===== config.mk =====
export PLATFORM = ihp-sg13g2
export DESIGN_NAME = mem_arbiter
export DESIGN_NICKNAME = d
export VERILOG_FILES = /design/src/rtl/mem_arbiter.sv
export SDC_FILE = /design/constraint.sdc
export NUM_CORES = 1
export LEC_CHECK = 0
export BUFFER_PORTS_ARGS = -buffer_cell sg13g2_buf_2
export CORE_ASPECT_RATIO = 1.4
export CORE_MARGIN = 24
export CORE_UTILIZATION = 30
export CTS_CLUSTER_DIAMETER = 150
export DETAILED_ROUTE_END_ITERATION = 16
export GPL_TIMING_DRIVEN = 0
export HOLD_SLACK_MARGIN = 0.06
export SYNTH_ARGS = -nofsm -noshare
export SYNTH_HDL_FRONTEND = slang
export SYNTH_SLANG_ARGS = --single-unit

===== constraint.sdc =====
create_clock -name clk -period 7.47 [get_ports clk]
set_input_delay 0.3735 -clock clk [delete_from_list [all_inputs] [get_ports clk]]
set_output_delay 0.3735 -clock clk [all_outputs]
set_load 0.01 [all_outputs]

===== src/rtl/mem_arbiter.sv =====
// Arbitrates one single-port 4K x 32 memory between the instruction-fetch (IM)
// and data-access (DM) ports, with DM priority and a starvation limiter for IM.
module mem_arbiter #(
    parameter int          MEM_LATENCY  = 1,
    parameter logic [11:0] IM_BASE      = 12'hC00,
    parameter int          STARVE_LIMIT = 4
) (
    input  logic        clk,
    input  logic        rst,
    input  logic        im_req,
    input  logic [9:0]  im_address,
    output logic        im_ack,
    output logic [31:0] im_rdata,
    input  logic        dm_read,
    input  logic        dm_write,
    input  logic [11:0] dm_address,
    input  logic [31:0] dm_wdata,
    output logic        dm_ack,
    output logic [31:0] dm_rdata,
    output logic        mem_enable,
    output logic        mem_read,
    output logic        mem_write,
    output logic [11:0] mem_address,
    output logic [31:0] mem_in,
    input  logic [31:0] mem_out,
    output logic        busy,
    output logic        grant_dm,
    output logic        protocol_error
);

    typedef enum logic [1:0] {IDLE, ISSUE, WAIT, ACK} state_t;

    localparam logic [2:0] WAIT_INIT    = (MEM_LATENCY > 1) ? 3'(MEM_LATENCY - 2) : 3'd0;
    localparam logic [3:0] STARVE_MAX   = 4'(STARVE_LIMIT);

    state_t      state_q, state_d;
    logic [2:0]  wait_q, wait_d;
    logic [3:0]  starve_q, starve_d;
    logic        grant_dm_q, grant_dm_d;
    logic        wr_q, wr_d;
    logic        mem_enable_q, mem_enable_d;
    logic        mem_read_q, mem_read_d;
    logic        mem_write_q, mem_write_d;
    logic [11:0] mem_address_q, mem_address_d;
    logic [31:0] mem_in_q, mem_in_d;
    logic        im_ack_q, im_ack_d;
    logic        dm_ack_q, dm_ack_d;
    logic [31:0] im_rdata_q, im_rdata_d;
    logic [31:0] dm_rdata_q, dm_rdata_d;
    logic        perr_q, perr_d;
    logic        busy_q, busy_d;

    logic        dm_req;
    logic        pick_dm;

    assign dm_req  = dm_read | dm_write;
    assign pick_dm = dm_req && !(im_req && (starve_q == STARVE_MAX));

    always_comb begin
        state_d       = state_q;
        wait_d        = wait_q;
        starve_d      = starve_q;
        grant_dm_d    = grant_dm_q;
        wr_d          = wr_q;
        mem_enable_d  = 1'b0;
        mem_read_d    = 1'b0;
        mem_write_d   = 1'b0;
        mem_address_d = mem_address_q;
        mem_in_d      = mem_in_q;
        im_ack_d      = 1'b0;
        dm_ack_d      = 1'b0;
        im_rdata_d    = im_rdata_q;
        dm_rdata_d    = dm_rdata_q;
        perr_d        = perr_q;

        case (state_q)
            IDLE: begin
                if (dm_req || im_req) begin
                    state_d      = ISSUE;
                    mem_enable_d = 1'b1;
                    if (pick_dm) begin
                        grant_dm_d    = 1'b1;
                        starve_d      = im_req ? 4'(starve_q + 4'd1) : 4'd0;
                        wr_d          = dm_write;
                        mem_read_d    = !dm_write;
                        mem_write_d   = dm_write;
                        mem_address_d = dm_address;
                        if (dm_write) begin
                            mem_in_d = dm_wdata;
                        end
                        if (dm_read && dm_write) begin
                            perr_d = 1'b1;
                        end
                    end else begin
                        grant_dm_d    = 1'b0;
                        starve_d      = 4'd0;
                        wr_d          = 1'b0;
                        mem_read_d    = 1'b1;
                        mem_address_d = IM_BASE + {2'b00, im_address};
                    end
                end
            end
            ISSUE: begin
                if (MEM_LATENCY == 1) begin
                    state_d  = ACK;
                    im_ack_d = !grant_dm_q;
                    dm_ack_d = grant_dm_q;
                end else begin
                    state_d = WAIT;
                    wait_d  = WAIT_INIT;
                end
            end
            WAIT: begin
                if (wait_q == 3'd0) begin
                    state_d  = ACK;
                    im_ack_d = !grant_dm_q;
                    dm_ack_d = grant_dm_q;
                end else begin
                    wait_d = wait_q - 3'd1;
                end
            end
            ACK: begin
                state_d = IDLE;
                if (!grant_dm_q) begin
                    im_rdata_d = mem_out;
                end else if (!wr_q) begin
                    dm_rdata_d = mem_out;
                end
            end
            default: state_d = IDLE;
        endcase

        busy_d = (state_d != IDLE);
    end

    always_ff @(posedge clk or posedge rst) begin
        if (rst) begin
            state_q       <= IDLE;
            wait_q        <= 3'd0;
            starve_q      <= 4'd0;
            grant_dm_q    <= 1'b0;
            wr_q          <= 1'b0;
            mem_enable_q  <= 1'b0;
            mem_read_q    <= 1'b0;
            mem_write_q   <= 1'b0;
            mem_address_q <= 12'd0;
            mem_in_q      <= 32'd0;
            im_ack_q      <= 1'b0;
            dm_ack_q      <= 1'b0;
            im_rdata_q    <= 32'd0;
            dm_rdata_q    <= 32'd0;
            perr_q        <= 1'b0;
            busy_q        <= 1'b0;
        end else begin
            state_q       <= state_d;
            wait_q        <= wait_d;
            starve_q      <= starve_d;
            grant_dm_q    <= grant_dm_d;
            wr_q          <= wr_d;
            mem_enable_q  <= mem_enable_d;
            mem_read_q    <= mem_read_d;
            mem_write_q   <= mem_write_d;
            mem_address_q <= mem_address_d;
            mem_in_q      <= mem_in_d;
            im_ack_q      <= im_ack_d;
            dm_ack_q      <= dm_ack_d;
            im_rdata_q    <= im_rdata_d;
            dm_rdata_q    <= dm_rdata_d;
            perr_q        <= perr_d;
            busy_q        <= busy_d;
        end
    end

    // mem_out only becomes valid in the ACK cycle itself, so rdata bypasses
    // the capture register during the ack pulse and holds the register after.
    assign im_rdata       = im_ack_q ? mem_out : im_rdata_q;
    assign dm_rdata       = (dm_ack_q && !wr_q) ? mem_out : dm_rdata_q;
    assign im_ack         = im_ack_q;
    assign dm_ack         = dm_ack_q;
    assign mem_enable     = mem_enable_q;
    assign mem_read       = mem_read_q;
    assign mem_write      = mem_write_q;
    assign mem_address    = mem_address_q;
    assign mem_in         = mem_in_q;
    assign busy           = busy_q;
    assign grant_dm       = grant_dm_q;
    assign protocol_error = perr_q;

endmodule

# After elaboration in Yosys (flattened, before gate mapping)
# Cells that the tools add are included.
[op_classes]
shift = 0
n_mux = 21
magnitude_cmp = 0
addsub = 3
div = 0
eq_ne = 4
reduce_logical = 18
n_bitwise = 4
n_mul = 0
[ops]
columns = ["op", "count"]
rows = [
  ["32-bit two-way mux", 2],
  ["11-bit by 11-bit adder with 12-bit output, first input constant", 1],
  ["12-bit two-way mux", 1],
  ["1-bit two-way mux", 11],
  ["4-bit two-way mux", 2],
  ["2-bit case mux with 4 select lines", 1],
  ["4-bit AND reduction", 2],
  ["2-bit AND reduction", 3],
  ["4-bit by 1-bit adder with 4-bit output, second input constant", 1],
  ["2-bit == test, second input constant", 2],
  ["4-bit by 3-bit == test with 1-bit output, second input constant", 1],
  ["1-bit logical AND", 4],
  ["1-bit zero test", 4],
  ["2-bit two-way mux", 2],
  ["1-bit case mux with 2 select lines", 2],
  ["3-bit zero test", 1],
  ["1-bit inverter", 3],
  ["3-bit AND reduction", 1],
  ["3-bit by 1-bit subtractor with 3-bit output, second input constant", 1],
  ["2-bit by 1-bit == test with 1-bit output, second input constant", 1],
  ["2-bit zero test", 1],
  ["2-bit nonzero test", 1],
  ["1-bit logical OR", 1],
  ["1-bit OR", 1],
]
[totals]
wordCells = 66
romBits = 0
mem_count = 0
output_inout_bits = 116
register_bits = 126
input_bits = 91
ramBits = 0
latch_bits = 0

# Logic depth before layout (Yosys ltp)
# Gate-level depths: netlist of run 1.
[logic_depth]
depth_word = 7
mapped_depth = 8
mapped_depth_nobuf = 5

# Worst setup path before layout of run 1
# OpenSTA, ideal clock, no wires.
[synth_path]
path_type = "in2reg"
from = "in dm_write"
to = "reg mem_in_q[10], in the netlist mem_in[10]"
t_arrival_ns = 1.106
setup_ns = 0.122
required_ns = 7.348
n_path_buf = 3
cell_stages = 8
slack_ns = 6.242
cell_sequence = "or2_1 > o21ai_1 > buf_4 > inv_8 > nand3_1 > buf_8 > buf_8 > mux2_1"
[synth_via]
elab_chain_cells = 3
elab_cells_between_ends = 4
cone_classes = "bitwise: 1; reduce/logical: 3"
[synth_rtl]
columns = ["item", "line_no", "text"]
rows = [
  ["start: declaration", "15", "input logic dm_write,"],
  ["1-bit OR", "56", "assign dm_req = dm_read | dm_write;"],
  ["1-bit logical AND or 1-bit logical OR (tied branches)", "57, 78", ""],
  ["4-bit AND reduction (no source line) *", "--", ""],
  ["end signal: assignment", "164", "mem_in_q <= mem_in_d;"],
  ["end: declaration", "45", "logic [31:0] mem_in_q, mem_in_d;"],
]
# Every way passes the cells marked *; elsewhere a longest branch is shown, timed or not.
# A chain may end at the register's enable or synchronous reset.

# Worst setup path after layout of run 1
[layout_path]
from = "reg dm_ack_q, in the netlist dm_ack"
to = "out dm_rdata[15]"
[layout_via]
elab_chain_cells = 2
[layout_rtl]
columns = ["item", "line_no", "text"]
rows = [
  ["start: declaration", "47", "logic dm_ack_q, dm_ack_d;"],
  ["start signal: assignment", "166", "dm_ack_q <= dm_ack_d;"],
  ["1-bit logical AND", "177", "assign dm_rdata = (dm_ack_q && !wr_q) ? mem_out : dm_rdata_q;"],
  ["32-bit two-way mux", "177", ""],
  ["end: declaration", "19", "output logic [31:0] dm_rdata,"],
]
# Every way passes these cells.

==> reports/metrics.cfg, run 1 <==
[finish]
area_growth_pct = 35.7
final_util_pct = 41.7
instances_no_fill = 736
drive_above_1_share_pct = 36.7
diodes = 0
nets = 827
n_fill_cell = 2022

[yosys]
synth_area_per_cell_um2 = 24.0
syn-num-nets = 525
synthTopCellsByArea = dfrbpq_1, mux2_1, o21ai_1
ys_warn_count = 1
netlist_instances = 434
synth_cell_types = 26
yosys_most_used_dff = dfrbpq_1
synth-seq-area-share_pct = 59.3
syn-cell-area_um2 = 10400
yosys.area.top_type_share_pct = 59.3
synth_common_cells = mux2_1, dfrbpq_1, inv_1
yosysMostFrequentCell = mux2_1
yosysTopAreaCell = dfrbpq_1
synth-seq-cells = 126

[drt]
drtIter0Drc = 143
route.detailed.drc = 0
vias_per_cell = 5.76
wl_per_cell_um = 34.2
vias = 4236
postRouteAntennaNets = 0
wl_um = 25200
first_pass_iters = 4

[global_route]
grt_pass1_vias = 4776
grt_pass1_wl_um = 36600
antenna_found_initial = 0
grt_max_degree = 17
grt_usage_pct = 6.13
grt_overflow = 0

[floorplanning]
die_w_um = 205
initial_utilization_pct = 30.8
die_h_um = 268
nWellTaps = 0
io_pins = 207
core_um2 = 33800
num_rows = 57
dieArea_um2 = 55100

[place]
place_ws_ns = 5.63
portBuffers = 206
gp_congestion = 0.568
hpwlAfterDp_um = 20000
placed_cells = 685

[timing]
hold_viol = 0
period_share_pct = 25.5
skew_ns = 0.00468
fin_setup_tns_ns = 0
min_period_ns = 1.90
fin_ws_ns = 5.57
tightest_slew_ns = 0.352
drv_fanout = 1
grt_setup_unrepaired = no
setup_viol = 0
report.final.slew_viol_count = 0
slew_headroom_pct = 86.0
fmax_mhz = 525

[power_and_ir_drop]
ir_worst_vdd_v = 0.00182
p_per_area_nw_per_um2 = 234
power.leakage_nw = 1350

[clock_tree]
cts_setup_buffers = 0
cts-buffers-inserted = 49
cts.sinks = 126
cts_tree = built
clock_path_buffers = 3
clkTransAtPathRegs_ns = 0.02
postCtsResizedCells = 0
clock-root-buffer = buf_8
clk_latency_ns = 0.36
htree_levels = 5
ctsHoldBuffers = 0

[worst_setup_path]
end_kind = output port
reg2reg_depth = 10
crit_type = reg -> out
cp-start-kind = register
crit_path_max_fanout = 8
worstPathRequired_ns = 7.10
cp.arrival_ns = 1.53

[worst_hold_path]
worstHoldPathType = in -> reg
whs_path_depth = 3

[outcome]
status = finished with violations
violations = max-fanout violations

[flow_run]
maxCapViolCount = 0

-- worst max-delay path, cell delays in order (launching register included) --
cell and delay [ns]:
dfrbpq_1 0.17, nor2b_1 0.09, buf_1 0.17, buf_1 0.16, buf_1 0.27, mux2_1 0.23, buf_2 0.09
-- path summary, 6_finish.rpt --
path / from / to / slack, ns
worst max register to register: state_q[0] / mem_in[9] / 5.95
worst min register to register: grant_dm / im_ack / 0.29
max in group asynchronous: rst / dm_rdata_q[0] / 6.24
worst min-delay path: im_address[1] / mem_address[1] / 0.19
worst max-delay path: dm_ack / dm_rdata[15] / 5.57
min in group asynchronous: rst / starve_q[2] / 0.55
-- area by class of cell --
type / instances / area [µm²] / area share [%]
Inverter: 26 / 154 / 1.09
Clock buffer: 49 / 1500 / 10.7
Sequential cell: 126 / 6170 / 43.7
Timing Repair Buffer: 251 / 2200 / 15.6
Buffer: 28 / 290 / 2.06
Clock inverter: 2 / 10.9 / 0.0771
Multi-Input combinational cell: 254 / 3790 / 26.8
-- cell usage in the layout, fill, tap and decap left out --
| master | count |
|---|---|
| buf_2 | 214 |
| mux2_1 | 160 |
| dfrbpq_1 | 126 |
| buf_1 | 60 |
| buf_8 | 37 |
| inv_1 | 27 |
| o21ai_1 | 18 |
| a21oi_1 | 16 |
| buf_16 | 16 |
| a22oi_1 | 11 |
| nor2_1 | 10 |
| and2_1 | 10 |
| nand3_1 | 7 |
| nand2b_1 | 4 |
| nor4_1 | 3 |
| nand2_1 | 3 |
| nor2b_1 | 2 |
| nand4_1 | 2 |
| nor3_1 | 2 |
| or2_1 | 1 |
| buf_4 | 1 |
| inv_8 | 1 |
| and3_1 | 1 |
| a221oi_1 | 1 |
| a21o_1 | 1 |
| nor3_2 | 1 |
| xor2_1 | 1 |
-- sequential cells by signal, indices dropped and copies added, names as in the netlist --
name,count
busy,1
protocol_error,1
im_rdata_q,32
mem_write,1
dm_ack,1
wait_q,3
mem_enable,1
mem_in,32
im_ack,1
mem_address,12
starve_q,4
grant_dm,1
wr_q,1
state_q,2
mem_read,1
dm_rdata_q,32
-- per-stage QoR --
step | cell area, µm² | hold slack (ns) | total power, W
after CTS | 14100 | 0.163 | 0.00334
after detailed placement | 12600 | 0.277 | 0.00245
after floorplan | 10400 | 0.278 | 0.00202
final | 14100 | 0.188 | 0.00331
after global placement | 12300 | 0.272 | 0.00243
after global routing | 14100 | 0.158 | 0.00347
-- power by group --
part,total [W],internal [W],switching [W]
clock,0.000881,0.000634,0.000246
sequential,0.00146,0.00136,0.000102
combinational,0.000967,0.000548,0.000418
-- layer usage --
layer / track usage, % / vias to the layer above / wire [µm]
Metal1: - / 2243 / -
Metal2: 14.6 / 1964 / 13300
Metal3: 10.3 / 29 / 11700
Metal4: 0 / 0 / 141
Metal5: 0 / - / 0
-- cell families (layout without fill, tap and decap cells) --
group | after synthesis | count (layout) | synth area share (%)
AOI/OAI and AO/OA | 47 | 47 | 4.37
xor gates and xnor gates | 1 | 1 | 0.140
buffers and inverters | 54 | 356 | 4.27
DFF | 126 | 126 | 59.3
muxes | 160 | 160 | 27.9
and+or+nand+nor | 46 | 46 | 3.98
Power figures use the tool's default switching activity.
==> run 2: changes to the inputs <==
- clock period: 7.47 -> 1.85 ns (I/O delays scaled with it)
==> run 2 against run 1 <==
Compared with the run above: the flow still finishes with violations (max-fanout violations); wire length grew 6.4%; via count increased by 8.0%; utilization increased by 4.4 points; sequential share of layout area shrank 4.2 points; worst hold slack worse by 0.098 ns; flip-flop and latch count unchanged; clock skew up 0.0052 ns; setup slack worse by 5.4 ns; first-iteration DRC count increased by 25%; die area unchanged; critical path type unchanged; largest cell class unchanged.
==> reports/metrics.cfg, run 2 (synthesis results as in run 1) <==
[outcome]
status = finished with violations  ; unchanged
violations = max-fanout violations  ; unchanged

[timing]
hold_viol = 0  ; unchanged
min_period_ns = 1.68
tightest_slew_ns = 0.367  ; was 0.352 ns
fmax_mhz = 597
setup_viol = 0  ; unchanged
grt_setup_unrepaired = no  ; unchanged
skew_ns = 0.00985  ; was 0.00468 ns
whs_ns = 0.0904  ; was 0.188 ns
period_share_pct = 90.6
report.final.slew_viol_count = 0  ; unchanged
drv_fanout = 1  ; unchanged
slew_headroom_pct = 85.4  ; was 86.0%
fin_setup_tns_ns = 0  ; unchanged

[finish]
drive_above_1_share_pct = 32.8  ; was 36.7%
nets = 917  ; was 827
area_growth_pct = 49.9  ; was 35.7%
mostFrequentLayoutCells = buf_2, mux2_1, dfrbpq_1, dlygate4sd3_1, buf_1  ; was buf_2, mux2_1, dfrbpq_1, buf_1, buf_8
final_common_cell = buf_2  ; unchanged
diodes = 0  ; unchanged

[drt]
postRouteAntennaNets = 0  ; unchanged
wl_um = 26800  ; was 25200 µm
route.detailed.drc = 0  ; unchanged
vias_per_cell = 5.54  ; was 5.76
wl_metal3_um = 11900  ; was 11700 µm
vias = 4575  ; was 4236
drtIter0Drc = 179  ; was 143
wl_metal2_um = 14500  ; was 13300 µm
wl_metal4_um = 388  ; was 141 µm
wl_per_cell_um = 32.4  ; was 34.2 µm
first_pass_iters = 4  ; unchanged

[place]
portBuffers = 206  ; unchanged
gp_congestion = 0.558  ; was 0.568
hpwlAfterDp_um = 20200  ; was 20000 µm

[clock_tree]
clock_path_buffers = 3  ; unchanged
htree_levels = 5  ; unchanged
clk_latency_ns = 0.37  ; was 0.36 ns
cts_tree = built  ; unchanged
clkTransAtPathRegs_ns = 0.02  ; about the same
clock-root-buffer = buf_8  ; unchanged
postCtsResizedCells = 0  ; unchanged
cts.sinks = 126  ; unchanged
cts-buffers-inserted = 49  ; unchanged

[worst_setup_path]
crit_path_max_fanout = 8  ; unchanged
cp-start-kind = register  ; unchanged
worstPathRequired_ns = 1.76  ; was 7.10 ns
crit_type = reg -> out  ; unchanged
end_kind = output port  ; unchanged
cp.arrival_ns = 1.58  ; was 1.53 ns

[global_route]
grt_pass1_vias = 5108  ; was 4776
grt_pass1_wl_um = 39300  ; was 36600 µm
grt_usage_pct = 6.52  ; was 6.13%
grt_overflow = 0  ; unchanged
grt_max_degree = 17  ; unchanged
antenna_found_initial = 0  ; unchanged

[floorplanning]
die_w_um = 205  ; unchanged
io_pins = 207  ; unchanged
nWellTaps = 0  ; unchanged
dieArea_um2 = 55100  ; unchanged
num_rows = 57  ; unchanged
initial_utilization_pct = 30.8  ; unchanged
core_um2 = 33800  ; unchanged
die_h_um = 268  ; unchanged

[worst_hold_path]
worstHoldPathType = in -> async  ; was in -> reg

[power_and_ir_drop]
ir_worst_vdd_v = 0.00700  ; was 0.00182 V
p_per_area_nw_per_um2 = 876  ; was 234 nW/µm²
power.leakage_nw = 1290  ; was 1350 nW

[flow_run]
maxCapViolCount = 0  ; unchanged

run 2: cell types whose count changed in the layout (fill, tap and decap cells not counted):
cell           before  now
dlygate4sd3_1       0   91
inv_1              27   26
buf_1              60   59
inv_2               0    1
run 2: worst max-delay path, cell delays in order, from the launching register on:
cell      delay [ns]
dfrbpq_1        0.17
nor2b_1         0.09
buf_1           0.16
buf_1           0.18
buf_1           0.28
mux2_1          0.24
buf_2           0.10
run 2: final timing paths:
check | start | end | slack, ns | cells after the start
max | dm_ack | dm_rdata[28] | 0.17 | 6
min | rst | im_rdata_q[26] | 0.09 | 3
max reg2reg | starve_q[2] | mem_address[2] | 0.24 | 6
min reg2reg | grant_dm | im_ack | 0.28 | 1
max in group asynchronous | rst | state_q[0] | 0.87 | 6
min in group clk | dm_wdata[24] | mem_in[24] | 0.28 | 3
run 2: cell type report:
cell class	count	area [µm²]
fill	1882	18200
inverter	26	156
clock buffer	49	1500
buffer	28	290
multi-input combinational	254	3790
clock inverter	2	10.9
timing repair buffer	341	3670
sequential	126	6170
run 2: layer usage:
| layer | global-route usage (%) | part of all wire (%) | vias up |
|---|---|---|---|
| Metal4 | 0.142 | 1.4 | 2 |
| Metal5 | 0 | 0.026 | - |
| Metal1 | - | - | 2426 |
| Metal2 | 15.8 | 54 | 2107 |
| Metal3 | 10.6 | 44 | 40 |
run 2: metrics by stage:
stage	utilization, %	worst slack (ns)	total power (W)	cell area (µm²)	instances
2_1_floorplan	-	0.446	0.00814	10400	434
3_3_place_gp	36.3	-0.130	0.00978	12300	640
3_5_place_dp	37.2	0.305	0.00991	12600	684
4_1_cts	46.1	0.143	0.0138	15600	826
5_1_grt	46.1	0.0423	0.0143	15600	826
6_report	46.1	0.175	0.0137	15600	826
run 2: power breakdown:
part | total [W] | switching, W | internal, W
clock network | 0.00356 | 0.00100 | 0.00256
logic | 0.00420 | 0.00175 | 0.00245
registers | 0.00590 | 0.000415 | 0.00548
total | 0.0137 | 0.00317 | 0.0105
run 2: repair_timing:
| item | 4_1_cts | 5_1_grt |
|---|---|---|
| setup buffers | 0 | 0 |
| endpoints found under the hold margin | 112 | 0 |
| hold buffers | 91 | 0 |
==> run 3: changes to the inputs <==
--- a/config.mk
+++ b/config.mk
@@ -9,9 +9,10 @@
 export CORE_ASPECT_RATIO = 1.4
 export CORE_MARGIN = 24
-export CORE_UTILIZATION = 30
+export CORE_UTILIZATION = 40
 export CTS_CLUSTER_DIAMETER = 150
 export DETAILED_ROUTE_END_ITERATION = 16
 export GPL_TIMING_DRIVEN = 0
 export HOLD_SLACK_MARGIN = 0.06
+export PLACE_DENSITY = 0.66
 export SYNTH_ARGS = -nofsm -noshare
 export SYNTH_HDL_FRONTEND = slang
==> constraint.sdc (replaced) <==
create_clock -name clk -period 2.04 [get_ports clk]
set_input_delay 0.102 -clock clk [delete_from_list [all_inputs] [get_ports clk]]
set_output_delay 0.102 -clock clk [all_outputs]
set_load 0.05 [all_outputs]
==> run 3 against run 2 <==
Compared with the run above: largest cell class unchanged; cell area about the same; non-clock buffer count unchanged; flip-flop and latch count unchanged; the run still ends with max-fanout violations unresolved; highest routed layer is now Metal4; utilization increased by 16 points.
==> reports/metrics.cfg, run 3 (synthesis results as in run 1) <==
[global_route]
grt_overflow = 0  ; unchanged
grt_pass1_wl_um = 40500  ; was 39300 µm
grt_usage_pct = 8.24  ; was 6.52%
grt_pass1_vias = 5333  ; was 5108
grt_max_degree = 17  ; unchanged
antenna_found_initial = 0  ; unchanged

[finish]
nets = 917  ; unchanged
mostFrequentLayoutCells = buf_2, mux2_1, dfrbpq_1, dlygate4sd3_1, buf_1  ; unchanged
final_common_cell = buf_2  ; unchanged
area_growth_pct = 49.8  ; was 49.9%
diodes = 0  ; unchanged
final_util_pct = 61.9  ; was 46.1%
drive_above_1_share_pct = 32.8  ; unchanged
n_fill_cell = 1186  ; was 1882
instances_no_fill = 826  ; unchanged

[power_and_ir_drop]
ir_worst_vdd_v = 0.0119  ; was 0.00700 V
p_per_area_nw_per_um2 = 911  ; was 876 nW/µm²
power.leakage_nw = 756  ; was 1290 nW

[floorplanning]
io_pins = 207  ; unchanged
nWellTaps = 0  ; unchanged
die_w_um = 184  ; was 205 µm
die_h_um = 239  ; was 268 µm
dieArea_um2 = 44000  ; was 55100 µm²
initial_utilization_pct = 41.3  ; was 30.8%
num_rows = 49  ; was 57
core_um2 = 25200  ; was 33800 µm²

[drt]
postRouteAntennaNets = 0  ; unchanged
wl_metal2_um = 14500  ; about the same
vias_per_cell = 5.85  ; was 5.54
wl_metal4_um = 369  ; was 388 µm
first_pass_iters = 5  ; was 4
wl_metal3_um = 11900  ; about the same
route.detailed.drc = 0  ; unchanged
drtIter0Drc = 265  ; was 179
vias = 4828  ; was 4575
wl_um = 26800  ; about the same
wl_per_cell_um = 32.4  ; about the same

[place]
hpwlAfterDp_um = 19700  ; was 20200 µm
portBuffers = 206  ; unchanged
placed_cells = 685  ; was 684
gp_congestion = 0.577  ; was 0.558

[worst_setup_path]
cp-start-kind = register  ; unchanged
crit_path_max_fanout = 8  ; unchanged
crit_type = reg -> out  ; unchanged
end_kind = output port  ; unchanged
cp.arrival_ns = 1.56  ; was 1.58 ns
reg2reg_depth = 6  ; unchanged
worstPathRequired_ns = 1.94  ; was 1.76 ns

[outcome]
violations = max-fanout violations  ; unchanged
status = finished with violations  ; unchanged

[clock_tree]
cts.sinks = 126  ; unchanged
clkTransAtPathRegs_ns = 0.02  ; about the same
clk_latency_ns = 0.37  ; about the same
clock-root-buffer = buf_8  ; unchanged
clock_path_buffers = 3  ; unchanged
cts_tree = built  ; unchanged
htree_levels = 5  ; unchanged
cts-buffers-inserted = 49  ; unchanged

[timing]
fin_setup_tns_ns = 0  ; unchanged
skew_ns = 0.00646  ; was 0.00985 ns
period_share_pct = 81.3
tightest_slew_ns = 0.300  ; was 0.367 ns
hold_viol = 0  ; unchanged
report.final.slew_viol_count = 0  ; unchanged
fmax_mhz = 603
setup_viol = 0  ; unchanged
drv_fanout = 1  ; unchanged
slew_headroom_pct = 88.0  ; was 85.4%
grt_setup_unrepaired = no  ; unchanged
min_period_ns = 1.66

[flow_run]
maxCapViolCount = 0  ; unchanged

[worst_hold_path]
worstHoldPathType = in -> async  ; unchanged

## run 3: cell types whose count changed in the layout (fill, tap and decap cells not counted), sizes merged
cell,delta
buf,+1
dlygate4sd3,-1
## run 3: power breakdown
group / internal, W / total, W / switching [W]
Clock: 0.00232 / 0.00324 / 0.000917
Sequential: 0.00497 / 0.00537 / 0.000396
Combinational: 0.00227 / 0.00560 / 0.00333
## run 3: cell type report
cell class,count,area [µm²],area share [%]
repair buffers,341,3670,23.5
flip-flops and latches,126,6170,39.6
plain buffers,28,290,1.86
inverters,26,156,1.00
multi-input cells,254,3790,24.3
clock buffers,49,1500,9.65
clock inverters,2,10.9,0.0698
## run 3: final timing paths
check / startpoint / to / slack, ns
max: dm_ack / dm_rdata[1] / 0.38
min: rst / starve_q[3] / 0.24
max reg2reg: starve_q[2] / mem_address[2] / 0.41
min reg2reg: grant_dm / im_ack / 0.29
max in group asynchronous: rst / mem_in[27] / 1.01
min in group clk: grant_dm / im_ack / 0.29
## run 3: critical path, cell delays in order (launching register included)
cell      delay [ns]
dfrbpq_1        0.17
nor2b_1         0.09
buf_1           0.14
buf_1           0.16
buf_1           0.26
mux2_1          0.22
buf_2           0.14
## run 3: metrics by stage
| stage | power, W | area, µm² | hold slack [ns] | setup WS [ns] |
|---|---|---|---|---|
| finish | 0.0142 | 15600 | 0.239 | 0.381 |
| global route | 0.0148 | 15600 | 0.271 | 0.227 |
| CTS | 0.0143 | 15600 | 0.253 | 0.322 |
| detailed placement | 0.0108 | 12600 | 0.288 | 0.491 |
| global placement | 0.0106 | 12300 | 0.278 | 0.131 |
| floorplan | 0.00913 | 10400 | 0.177 | 0.626 |
## run 3: per-layer routing
metal / share of wire (%) / global-route usage [%]
Metal5: 0 / 0
Metal4: 1.4 / 0
Metal3: 44 / 12.6
Metal2: 54 / 21.2
## run 3: repair_timing
action,CTS,global route
hold buffers,90,0
gates resized for setup,0,0
setup buffers,0,0
hold endpoints to repair,111,0
